--- config.mk ---
export PLATFORM = ihp-sg13g2
export DESIGN_NAME = fetch_queue
export DESIGN_NICKNAME = d
export VERILOG_FILES = /design/src/rtl/fetch_queue.sv
export SDC_FILE = /design/constraint.sdc
export NUM_CORES = 1
export LEC_CHECK = 0
export BUFFER_PORTS_ARGS = -buffer_cell sg13g2_buf_1
export CAP_MARGIN = 15
export CORE_ASPECT_RATIO = 1.75
export CORE_MARGIN = 24
export CORE_UTILIZATION = 35
export DETAILED_ROUTE_END_ITERATION = 6
export GPL_TIMING_DRIVEN = 0
export HOLD_SLACK_MARGIN = 0.03
export PLACE_DENSITY = 0.58
export SYNTH_ARGS = -nofsm -noshare
export SYNTH_HDL_FRONTEND = slang
export SYNTH_SLANG_ARGS = --single-unit
--- constraint.sdc ---
create_clock -name clk -period 1.3 [get_ports clk]
set_clock_uncertainty 0.1 [all_clocks]
set_input_delay 0.065 -clock clk [delete_from_list [all_inputs] [get_ports clk]]
set_output_delay 0.065 -clock clk [all_outputs]
set_load 0.005 [all_outputs]
--- src/rtl/fetch_queue.sv ---
// fetch_queue: instruction prefetch FIFO feeding the decoder from a req/ack memory port,
// with flush-and-redirect on jump and fetch stop on halt.
module fetch_queue #(
    parameter int         DEPTH    = 4,
    parameter logic [7:0] RESET_PC = 8'h00
) (
    input  logic                     clk,
    input  logic                     reset,
    output logic                     mem_req,
    output logic [7:0]               mem_addr,
    input  logic                     mem_ack,
    input  logic [31:0]              mem_rdata,
    output logic [31:0]              ir,
    output logic [7:0]               ir_pc,
    output logic                     ir_valid,
    input  logic                     ir_take,
    input  logic                     jmp_inst,
    input  logic [7:0]               jmp_address,
    input  logic                     hlt_inst,
    output logic                     halted,
    output logic [$clog2(DEPTH):0]   level
);
    localparam int PW = $clog2(DEPTH);
    localparam int LW = PW + 1;
    localparam logic [LW-1:0] FULL = LW'(DEPTH);

    typedef enum logic [1:0] {IDLE, WAIT, DRAIN, HALT} state_t;

    state_t          state, state_nxt;
    logic [31:0]     q_data [DEPTH];
    logic [7:0]      q_pc   [DEPTH];
    logic [PW-1:0]   rd_ptr, wr_ptr;
    logic [LW-1:0]   level_nxt;
    logic [7:0]      fetch_pc;
    logic            discard, active, ack, hlt, jmp, pop, enq;

    assign mem_req  = state == WAIT || state == DRAIN;
    assign halted   = state == HALT;
    assign ir_valid = level != '0 && state != HALT;
    assign ir       = q_data[rd_ptr];
    assign ir_pc    = q_pc[rd_ptr];

    always_comb begin
        active    = state == IDLE || state == WAIT;
        ack       = mem_req && mem_ack;
        hlt       = hlt_inst && active;
        jmp       = jmp_inst && active && !hlt_inst;
        pop       = ir_take && ir_valid && !hlt;
        enq       = ack && state == WAIT && !discard && !jmp && !hlt;
        level_nxt = (jmp || hlt) ? '0 : level + LW'(enq) - LW'(pop);
        state_nxt = state;
        case (state)
            IDLE:    state_nxt = hlt ? HALT : (level < FULL || jmp) ? WAIT : IDLE;
            WAIT:    state_nxt = hlt ? (ack ? HALT : DRAIN) : (level_nxt < FULL ? WAIT : IDLE);
            DRAIN:   state_nxt = ack ? HALT : DRAIN;
            default: state_nxt = HALT;
        endcase
    end

    always_ff @(posedge clk or posedge reset) begin
        if (reset) begin
            state    <= IDLE;
            level    <= '0;
            rd_ptr   <= '0;
            wr_ptr   <= '0;
            fetch_pc <= RESET_PC;
            mem_addr <= RESET_PC;
            discard  <= 1'b0;
        end else begin
            state  <= state_nxt;
            level  <= level_nxt;
            rd_ptr <= (jmp || hlt) ? '0 : rd_ptr + PW'(pop);
            wr_ptr <= (jmp || hlt) ? '0 : wr_ptr + PW'(enq);
            if (jmp) begin
                // an in-flight request keeps its address; its data is dropped via discard
                fetch_pc <= jmp_address;
                discard  <= state == WAIT && !ack;
                if (state == IDLE || ack)
                    mem_addr <= jmp_address;
            end else if (ack && state == WAIT) begin
                discard  <= 1'b0;
                if (!discard)
                    fetch_pc <= fetch_pc + 8'd1;
                mem_addr <= discard ? fetch_pc : fetch_pc + 8'd1;
            end else if (state == IDLE) begin
                mem_addr <= fetch_pc;
            end
        end
    end

    always_ff @(posedge clk) begin
        if (enq) begin
            q_data[wr_ptr] <= mem_rdata;
            q_pc[wr_ptr]   <= mem_addr;
        end
    end
endmodule
==> impl_metrics.ini, run 1 <==
[outcome]
status = finished, violations left
violations = fanout limit, setup timing

[route]
drt_iter0_markers = 170
drt-pass1-iter-count = 4
vias = 5391
via_per_inst = 5.45
routed_wl_mm = 29.7
drt-wirelength-per-cell_um = 30.1
drcViolationCount = 0
ant_nets = 0

[setup_path]
slowest_delay_ps = 200
start_kind = flop
reg2reg_slack_ps = -240
worstSetupEndpoint = q_pc[2][6]$_DFFE_PP_
crit_start = state[1]$_DFF_PP0_
reg2reg_depth = 11
worstPathCellList = buf_16, buf_16, or2_2, nor4_2, buf_2, buf_8, nand3b_1, buf_8, buf_16, buf_16, mux2_1
critPathRequiredTime_ps = 1460
critical_path_class = flop to flop
crit_top_cell = buf_16
critPathSlowestCell = dfrbpq_2
critPathCaptureType = flop
cp_max_fo = 8
crit_arrival_ps = 1690
regToRegEndpoint = q_pc[2][6]$_DFFE_PP_
rr_startpoint = state[1]$_DFF_PP0_

[floorplanning]
start_util_pct = 35.5
die_y_um = 324
rows = 72
core_um2 = 42800
io_pins = 100
dieArea_um2 = 66600
num_tap_cells = 0
die_x_um = 206

[clock_network]
root_buffer = buf_8
clkSlewWorstSetupHoldPaths_ps = 30
cts_tree = built
htree_levels = 5
numCtsBuffers = 49
worstSkewPairLatency_ps = 380
cts_buffer_depth = 3
cts_sinks = 186

[timing]
finalMaxSlewViolations = 0
drv_fanout = 1
max_slew.worst_pin.slew_ps = 249
hold_viol_final = 0
maxSlewHeadroom_pct = 90.1
fmax_ghz = 0.651
setup_violations = 200
worst_slack_ps = -236
final.period_utilization_pct = 118
rsz0062_at_grt = true
setup_tns_ps = -25210
fin_crit_ps = 1540
whs_ps = 136

[logic_synthesis]
synth_flop_cell = dfrbpq_1
synth_largest_area_cell = dfrbpq_1
synth_comb_area_leader = multiplexers
synth_seq_cells = 186
yosysTopAreaCellShare_pct = 59.9
netlist_instances = 537
ys_warn_count = 1
ys_top_cells_by_count = 186 x dfrbpq_1, 166 x mux2_1, 40 x mux4_1
syn_area_per_cell_um2 = 28.3
synth_mux_area_share_pct = 29.8
synth-xor-area-share_pct = 1.53
synthSimpleGateAreaFrac_pct = 3.66
ys_types = 32
yosys-top-cells-area = dfrbpq_1 60%, mux2_1 20%, mux4_1 10%
synth_compound_area_share_pct = 1.44
synth_area_um2 = 15200
ys_seq_area_share_pct = 59.9
synth.most_common_cell = dfrbpq_1

[final_layout]
num_antenna_cells = 0
layout.nets = 1030
fin_cells = 989
area_growth_pct = 46.8
final.fill_count = 2209
utilization_pct = 52.2
fin_area_um2 = 22300
drive_gt1_share_pct = 19.6

[pwr]
p_clk_share_pct = 33.5
peakVddDrop_v = 0.00961
p_total_mw = 16.4
p_int_mw = 13.7
seqPwrFrac_pct = 50.0
swShare_pct = 16.4
p_leak_nw = 1500
power.density_nw_per_um2 = 732
p_switching_mw = 2.69
p_comb_share_pct = 16.5

[placement]
numPortBuffers = 99
placed_area_um2 = 17400
pre_cts_ws_ps = -888
place_congestion = 0.513
dpl.hpwl_mm = 21.2
dp.cells = 827

[global_routing]
grt_max_degree = 17
grt_pass1_wl_mm = 44.1
antenna_found_initial = 0
grt_overflow = 0
grt_pass1_vias = 5880
grtUsageTotal_pct = 6.10

[job]
maxCapViolations = 0

[worst_hold_path]
worstHoldPathType = input port to flop
-- layout make-up --
cell class | count | area (µm²) | area share (%)
plain buffers | 29 | 956 | 4.28
clock inverters | 6 | 32.7 | 0.146
repair buffers | 243 | 3900 | 17.4
tie cells | 160 | 1160 | 5.20
inverters | 10 | 58.1 | 0.260
flip-flops and latches | 186 | 9120 | 40.8
clock buffers | 50 | 1510 | 6.76
multi-input cells | 305 | 5610 | 25.1
-- registers in the layout, summed over array words and instances, names as in the netlist --
register,flops
q_data,128
q_pc,32
fetch_pc,8
mem_addr,8
level,3
rd_ptr,2
state,2
wr_ptr,2
discard,1
-- logic make-up (layout without fill, tap and decap cells) --
kind of cell    count (synthesis)  in the layout
compound gates                 23             23
xor+xnor                       16             16
buf+inv                        45            338
flops                         186            186
mux                           206            206
other cells                     1            160
simple gates                   60             60
-- critical path, delay by kind of cell (launching register included) --
kind / cells / cell delay (ps)
flops: 1 / 200
mux: 1 / 140
simple gates: 3 / 320
buf+inv: 7 / 660
-- worst min path at each step --
| stage | start | cells past startpoint | slack [ps] | end |
|---|---|---|---|---|
| after floorplan | mem_ack | 1 | 40 | discard$_DFFE_PP0P_ |
| after global routing | jmp_address[1] | 4 | 110 | fetch_pc[1]$_DFFE_PP0P_ |
| after CTS | hlt_inst | 4 | -60 | rd_ptr[1]$_DFF_PP0_ |
| final | jmp_address[2] | 4 | 140 | fetch_pc[2]$_DFFE_PP0P_ |
| after global placement | jmp_address[0] | 3 | 160 | fetch_pc[0]$_DFFE_PP0P_ |
| after detailed placement | jmp_address[3] | 3 | 160 | fetch_pc[3]$_DFFE_PP0P_ |
-- layout by cell type, fill, tap and decap left out, types with 2 or more instances in the layout --
master / n
nor3_2: 4
buf_8: 60
nand2_2: 2
buf_4: 2
buf_2: 40
o21ai_1: 4
nor3_1: 3
nor2_2: 6
nand2_1: 7
buf_1: 105
nor2b_1: 3
mux2_1: 166
or2_1: 3
buf_16: 66
xnor2_1: 11
dlygate4sd3_1: 49
xor2_1: 5
tiehi: 160
dfrbpq_2: 4
a21oi_1: 10
nor2_1: 14
inv_2: 2
a21oi_2: 4
mux4_1: 40
nand2b_1: 2
nand3b_1: 3
nand4_1: 3
dfrbpq_1: 182
nor4_1: 2
a22oi_1: 4
nand3_1: 2
inv_1: 14
-- metal layers --
layer / track usage [%] / vias up / wire, µm
Metal5: 0 / - / 0
Metal2: 16.0 / 2426 / 17100
Metal3: 9.14 / 47 / 12200
Metal1: - / 2918 / -
Metal4: 0 / 0 / 374
-- repair_timing --
action / 4_1_cts / 5_1_grt
endpoints found under the hold margin: 156 / 7
pin swaps: 13 / 20
hold buffers: 47 / 2
setup endpoints to repair: 223 / 217
setup buffers: 28 / 39
gates resized for setup: 177 / 69
-- power groups by stage --
stage	registers [mW]	clock network [mW]	logic, mW
floorplan	8.18	0	1.43
global placement	8.22	0	1.78
detailed placement	8.22	0	1.80
CTS	8.17	5.56	2.69
global route	8.19	5.84	2.84
finish	8.17	5.48	2.70
(Power assumes the default switching activity.)
==> inputs of run 2 (changes only) <==
- PLACE_DENSITY: 0.58 -> 0.55
- clock period: 1.3 -> 1.8 ns (I/O delays scaled with it)
==> run 2 against run 1 <==
Effect of this change:
- the flow finishes with violations (fanout limit)
- combinational power fell by 50%
- fmax fell by 9.8%
- setup slack improved by 330 ps
- flip-flop and latch count did not move
- register-to-register slack improved by 330 ps
- via count fell by 3.5%
- die area did not move
- sequential share of layout area rose by 5.2 points
- wire length rose by 2.7%
- critical endpoint is now q_pc[0][2]$_DFFE_PP_
==> impl_metrics.ini, run 2 (same netlist as run 1, synthesis figures left out) <==
[clock_network]
cts_sinks = 186
root_buffer = buf_8
worstSkewPairLatency_ps = 370
numCtsBuffers = 49
clkSlewWorstSetupHoldPaths_ps = 30
cts_tree = built
cts_buffer_depth = 3
htree_levels = 5

[pwr]
p_clk_share_pct = 35.1
p_comb_share_pct = 12.1
p_switching_mw = 1.82
swShare_pct = 16.3
p_int_mw = 9.35
seqPwrFrac_pct = 52.8
peakVddDrop_v = 0.00588
power.density_nw_per_um2 = 565
p_total_mw = 11.2
p_leak_nw = 1570

[setup_path]
slowest_delay_ps = 210
crit_start = state[1]$_DFF_PP0_
crit_arrival_ps = 1860
cp_max_fo = 8
critPathSlowestCell = dfrbpq_1
worstSetupEndpoint = q_pc[0][2]$_DFFE_PP_
critPathCaptureType = flop
path_delay_family = buffers and inverters
worst-path-buf-inv = 8
reg2reg_slack_ps = 100
critPathRequiredTime_ps = 1950
worstPathCellList = buf_16, buf_2, or2_2, nor4_2, buf_2, inv_2, nor3_2, buf_2, buf_8, buf_8, buf_4, mux2_1
start_kind = flop
reg2reg_depth = 12
cp_num_cells = 12
critical_path_class = flop to flop
regToRegEndpoint = q_pc[0][2]$_DFFE_PP_
rr_startpoint = state[1]$_DFF_PP0_
crit_top_cell = buf_2

[route]
metal4_length_um = 234
routed_wl_mm = 30.5
ant_nets = 0
wl_metal2_mm = 18.1
vias = 5203
drcViolationCount = 0
drt-wirelength-per-cell_um = 32.6
drt-pass1-iter-count = 4
via_per_inst = 5.56
top_layer = Metal4
drt_iter0_markers = 162
wl_metal3_mm = 12.2

[placement]
place_congestion = 0.516
numPortBuffers = 99
dpl.hpwl_mm = 23.5

[final_layout]
drive_gt1_share_pct = 11.1
final_common_cell = dfrbpq_1
seq_area_um2 = 9110
most-common-layout-cells = 186 x dfrbpq_1, 166 x mux2_1, 160 x tiehi
final.fill_count = 2427
largest_reg_flops = 128
layout.nets = 977
regMostFlops = q_data
num_antenna_cells = 0
reg.largest.list = q_data x128, q_pc x32
multi_input_area_um2 = 5550
area_growth_pct = 30.0

[timing]
finalMaxSlewViolations = 0
max_slew.worst_pin.slew_ps = 384
setup_tns_ps = 0
fmax_ghz = 0.587
maxSlewHeadroom_pct = 84.7
drv_fanout = 1
setup_violations = 0
hold_viol_final = 0
fin_crit_ps = 1700
final.period_utilization_pct = 94.6

[job]
maxCapViolations = 0

[floorplanning]
dieArea_um2 = 66600
num_tap_cells = 0
die_y_um = 324
die_x_um = 206
rows = 72
io_pins = 100
start_util_pct = 35.5
core_um2 = 42800

[worst_hold_path]
worstHoldPathType = input port to async pin

[outcome]
status = finished, violations left
violations = fanout limit

[global_routing]
antenna_found_initial = 0
grt_max_degree = 17
grt_pass1_wl_mm = 46.2
grt_overflow = 0
grtUsageTotal_pct = 6.35
grt_pass1_vias = 5960
==> run 2: cell types whose count changed in the layout (fill, tap and decap cells not counted), moves of 4 or more <==
| cell | before | now |
|---|---|---|
| dlygate4sd3_1 | 49 | 44 |
| nor2_2 | 6 | 1 |
| dfrbpq_2 | 4 | 0 |
| buf_8 | 60 | 44 |
| a21oi_1 | 10 | 14 |
| buf_4 | 2 | 19 |
| buf_2 | 40 | 17 |
| a21oi_2 | 4 | 0 |
| dfrbpq_1 | 182 | 186 |
| buf_1 | 105 | 127 |
| nor2_1 | 14 | 19 |
| buf_16 | 66 | 17 |
==> run 2: per-layer routing <==
layer / up-vias / track usage (%)
Metal1: 2786 / -
Metal2: 2384 / 17.1
Metal4: 0 / 0
Metal3: 33 / 9.17
Metal5: - / 0
==> run 2: worst register-to-register path: stages, from the launching register on <==
cell and delay, ps:
dfrbpq_1 210, buf_16 90, buf_2 110, or2_2 160
nor4_2 130, buf_2 120, inv_2 30, nor3_2 70
buf_2 100, buf_8 80, buf_8 70, buf_4 140
mux2_1 180
==> run 2: cell type report <==
cell class / count / area share (%)
Buffer: 34 / 2.49
Clock buffer: 49 / 7.60
Clock inverter: 6 / 0.165
Inverter: 10 / 0.284
Multi-Input combinational cell: 305 / 28.0
Sequential cell: 186 / 46.0
Tie cell: 160 / 5.87
Timing Repair Buffer: 185 / 9.51
==> run 2: worst min path at each step <==
stage               slack (ps)  cells after the start                      end
floorplan                   60                      1      discard$_DFFE_PP0P_
global placement           180                      3  fetch_pc[3]$_DFFE_PP0P_
detailed placement         180                      3  fetch_pc[1]$_DFFE_PP0P_
CTS                         90                      4      wr_ptr[0]$_DFF_PP0_
global route               120                      4      wr_ptr[1]$_DFF_PP0_
finish                     120                      4      wr_ptr[0]$_DFF_PP0_
==> run 2: repair_timing <==
action / CTS / global route
endpoints found under the setup margin: 167 / 102
cloned: 0 / 0
setup buffers: 4 / 5
pin swaps: 3 / 3
hold buffers: 44 / 0
resized for setup: 33 / 5
hold endpoints to repair: 151 / 0
==> run 2: per-stage QoR <==
step	setup WS [ps]	instances	utilization, %	hold slack (ps)	instance area (µm²)
5_1_grt	-4.34	935	46.2	118	19800
4_1_cts	0.794	931	46.1	92.9	19700
2_1_floorplan	338	696	-	61.5	16400
6_report	96.5	935	46.2	124	19800
3_5_place_dp	-447	828	40.4	184	17300
3_3_place_gp	75.3	795	39.9	182	17100
==> run 2: power groups by stage <==
stage               Clock (mW)  Combinational [mW]  Sequential, mW
floorplan                    0                1.03            5.91
global placement             0                1.28            5.93
detailed placement           0                1.31            5.94
CTS                       3.99                1.38            5.89
global route              4.18                1.43            5.92
finish                    3.92                1.35            5.90
==> inputs of run 3 (changes only) <==
- BUFFER_PORTS_ARGS: -buffer_cell sg13g2_buf_1 -> -buffer_cell sg13g2_buf_2
- CORE_ASPECT_RATIO: 1.75 -> 1.25
==> run 3 against run 2 <==
Effect of this change:
- the run still ends with fanout limit unresolved
- design area increased by 1.1%
- via count increased by 0.23%
- register-to-register slack got worse by 30 ps
- non-clock buffer count unchanged
- hold slack improved by 45 ps
- flip-flop and latch count unchanged
- critical path type unchanged
- largest power group unchanged
==> impl_metrics.ini, run 3 (same netlist as run 1, synthesis figures left out) <==
[outcome]
status = finished, violations left
violations = fanout limit

[floorplanning]
die_y_um = 281
start_util_pct = 35.4
io_pins = 100
die_x_um = 235
rows = 61
dieArea_um2 = 65900
core_um2 = 42900
num_tap_cells = 0

[setup_path]
crit_top_cell = buf_2
slowest_delay_ps = 200
critical_path_class = flop to flop
worstPathCellList = buf_16, buf_2, or2_2, nor4_2, buf_2, buf_2, nand3b_1, buf_2, buf_1, buf_4, buf_8, mux2_1
critPathSlowestCell = dfrbpq_2
rr_startpoint = state[1]$_DFF_PP0_
path_delay_family = buffers and inverters
crit_start = state[1]$_DFF_PP0_
start_kind = flop
critPathRequiredTime_ps = 1960
critPathCaptureType = flop
cp_max_fo = 8
crit_arrival_ps = 1890
worst-path-buf-inv = 8

[route]
drcViolationCount = 0
wl_metal2_mm = 17.8
drt-pass1-iter-count = 4
via_per_inst = 5.58
vias = 5215
drt-wirelength-per-cell_um = 32.5
drt_iter0_markers = 219
metal4_length_um = 195
wl_metal3_mm = 12.5
ant_nets = 0
routed_wl_mm = 30.4

[clock_network]
clkSlewWorstSetupHoldPaths_ps = 30
numCtsBuffers = 49
cts_buffer_depth = 3
worstSkewPairLatency_ps = 370
cts_sinks = 186
htree_levels = 5
root_buffer = buf_8
cts_tree = built

[timing]
setup_violations = 0
final.period_utilization_pct = 96.1
hold_viol_final = 0
maxSlewHeadroom_pct = 83.6
finalMaxSlewViolations = 0
whs_ps = 169
drv_fanout = 1
max_slew.worst_pin.slew_ps = 411
fmax_ghz = 0.578
rsz0062_at_grt = false
fin_crit_ps = 1730

[worst_hold_path]
hold_start = mem_ack
worstHoldPathType = input port to flop

[pwr]
p_total_mw = 11.2
peakVddDrop_v = 0.00636
p_clk_share_pct = 35.2
p_comb_share_pct = 12.4
p_switching_mw = 1.86
p_int_mw = 9.39
swShare_pct = 16.5
seqPwrFrac_pct = 52.5
p_leak_nw = 1580
power.density_nw_per_um2 = 562

[final_layout]
area_growth_pct = 31.5
layout.nets = 977
most-common-layout-cells = 185 x dfrbpq_1, 166 x mux2_1, 160 x tiehi
reg.largest.list = q_data x128, q_pc x32
regMostFlops = q_data
fin_area_um2 = 20000
final_common_cell = dfrbpq_1
utilization_pct = 46.6
drive_gt1_share_pct = 22.0
num_antenna_cells = 0
largest_reg_flops = 128

[job]
maxCapViolations = 0

[global_routing]
grt_pass1_vias = 5989
grtUsageTotal_pct = 6.23
grt_overflow = 0
grt_max_degree = 17
antenna_found_initial = 0
grt_pass1_wl_mm = 46.0

[placement]
dpl.hpwl_mm = 23.1
place_congestion = 0.506
numPortBuffers = 99
placed_area_um2 = 17500
run 3: cell types whose count changed in the layout (fill, tap and decap cells not counted), sizes merged:
cell,delta
buf,-1
dlygate4sd3,+1
run 3: routing by layer:
metal | track usage (%) | share of wire (%)
Metal5 | 0 | 0
Metal4 | 0 | 0.64
Metal3 | 9.20 | 41
Metal2 | 16.4 | 58
run 3: stage by stage:
stage                     TNS (ps)  cells  worst slack, ps
after floorplan                  0    696              338
after global placement           0    795             78.6
after detailed placement    -30100    828             -409
after CTS                        0    933             5.15
after global routing             0    935            0.969
final                            0    935             70.3
run 3: timing repair:
action / in CTS / in global routing
pin swaps: 3 / 0
gates resized for setup: 29 / 15
setup buffers: 5 / 3
hold endpoints to repair: 153 / 0
endpoints found under the setup margin: 167 / 77
gates cloned: 0 / 0
hold buffers: 45 / 0
run 3: worst register-to-register path, delay by kind of cell, from the launching register on:
| family | cells | stage delay (ps) |
|---|---|---|
| buffers and inverters | 8 | 800 |
| AND/OR/NAND/NOR | 3 | 380 |
| flip-flops | 1 | 200 |
| multiplexers | 1 | 150 |
run 3: final cells by class:
| class | instances | area [µm²] |
|---|---|---|
| Inverter | 10 | 56.2 |
| Clock inverter | 6 | 32.7 |
| Timing Repair Buffer | 185 | 2090 |
| Tie cell | 160 | 1160 |
| Buffer | 34 | 497 |
| Multi-Input combinational cell | 305 | 5550 |
| Clock buffer | 49 | 1500 |
| Fill cell | 2418 | 22900 |
| Sequential cell | 186 | 9110 |
run 3: power by group through the flow:
stage	sequential (mW)	combinational, mW	clock [mW]
global route	5.92	1.47	4.20
global placement	5.93	1.32	0
finish	5.90	1.39	3.95
CTS	5.89	1.42	4.01
detailed placement	5.94	1.35	0
floorplan	5.91	1.03	0
run 3: path summary, 6_finish.rpt:
path | cells after the start | to | slack (ps)
setup / recovery | 12 | q_data[2][13]$_DFFE_PP_ | 70
setup reg to reg | 12 | q_data[2][13]$_DFFE_PP_ | 70
hold / removal | 3 | discard$_DFFE_PP0P_ | 170
min in group asynchronous | 4 | mem_addr[4]$_DFFE_PP0P_ | 370
max in group asynchronous | 5 | fetch_pc[2]$_DFFE_PP0P_ | 910
hold reg to reg | 2 | discard$_DFFE_PP0P_ | 210
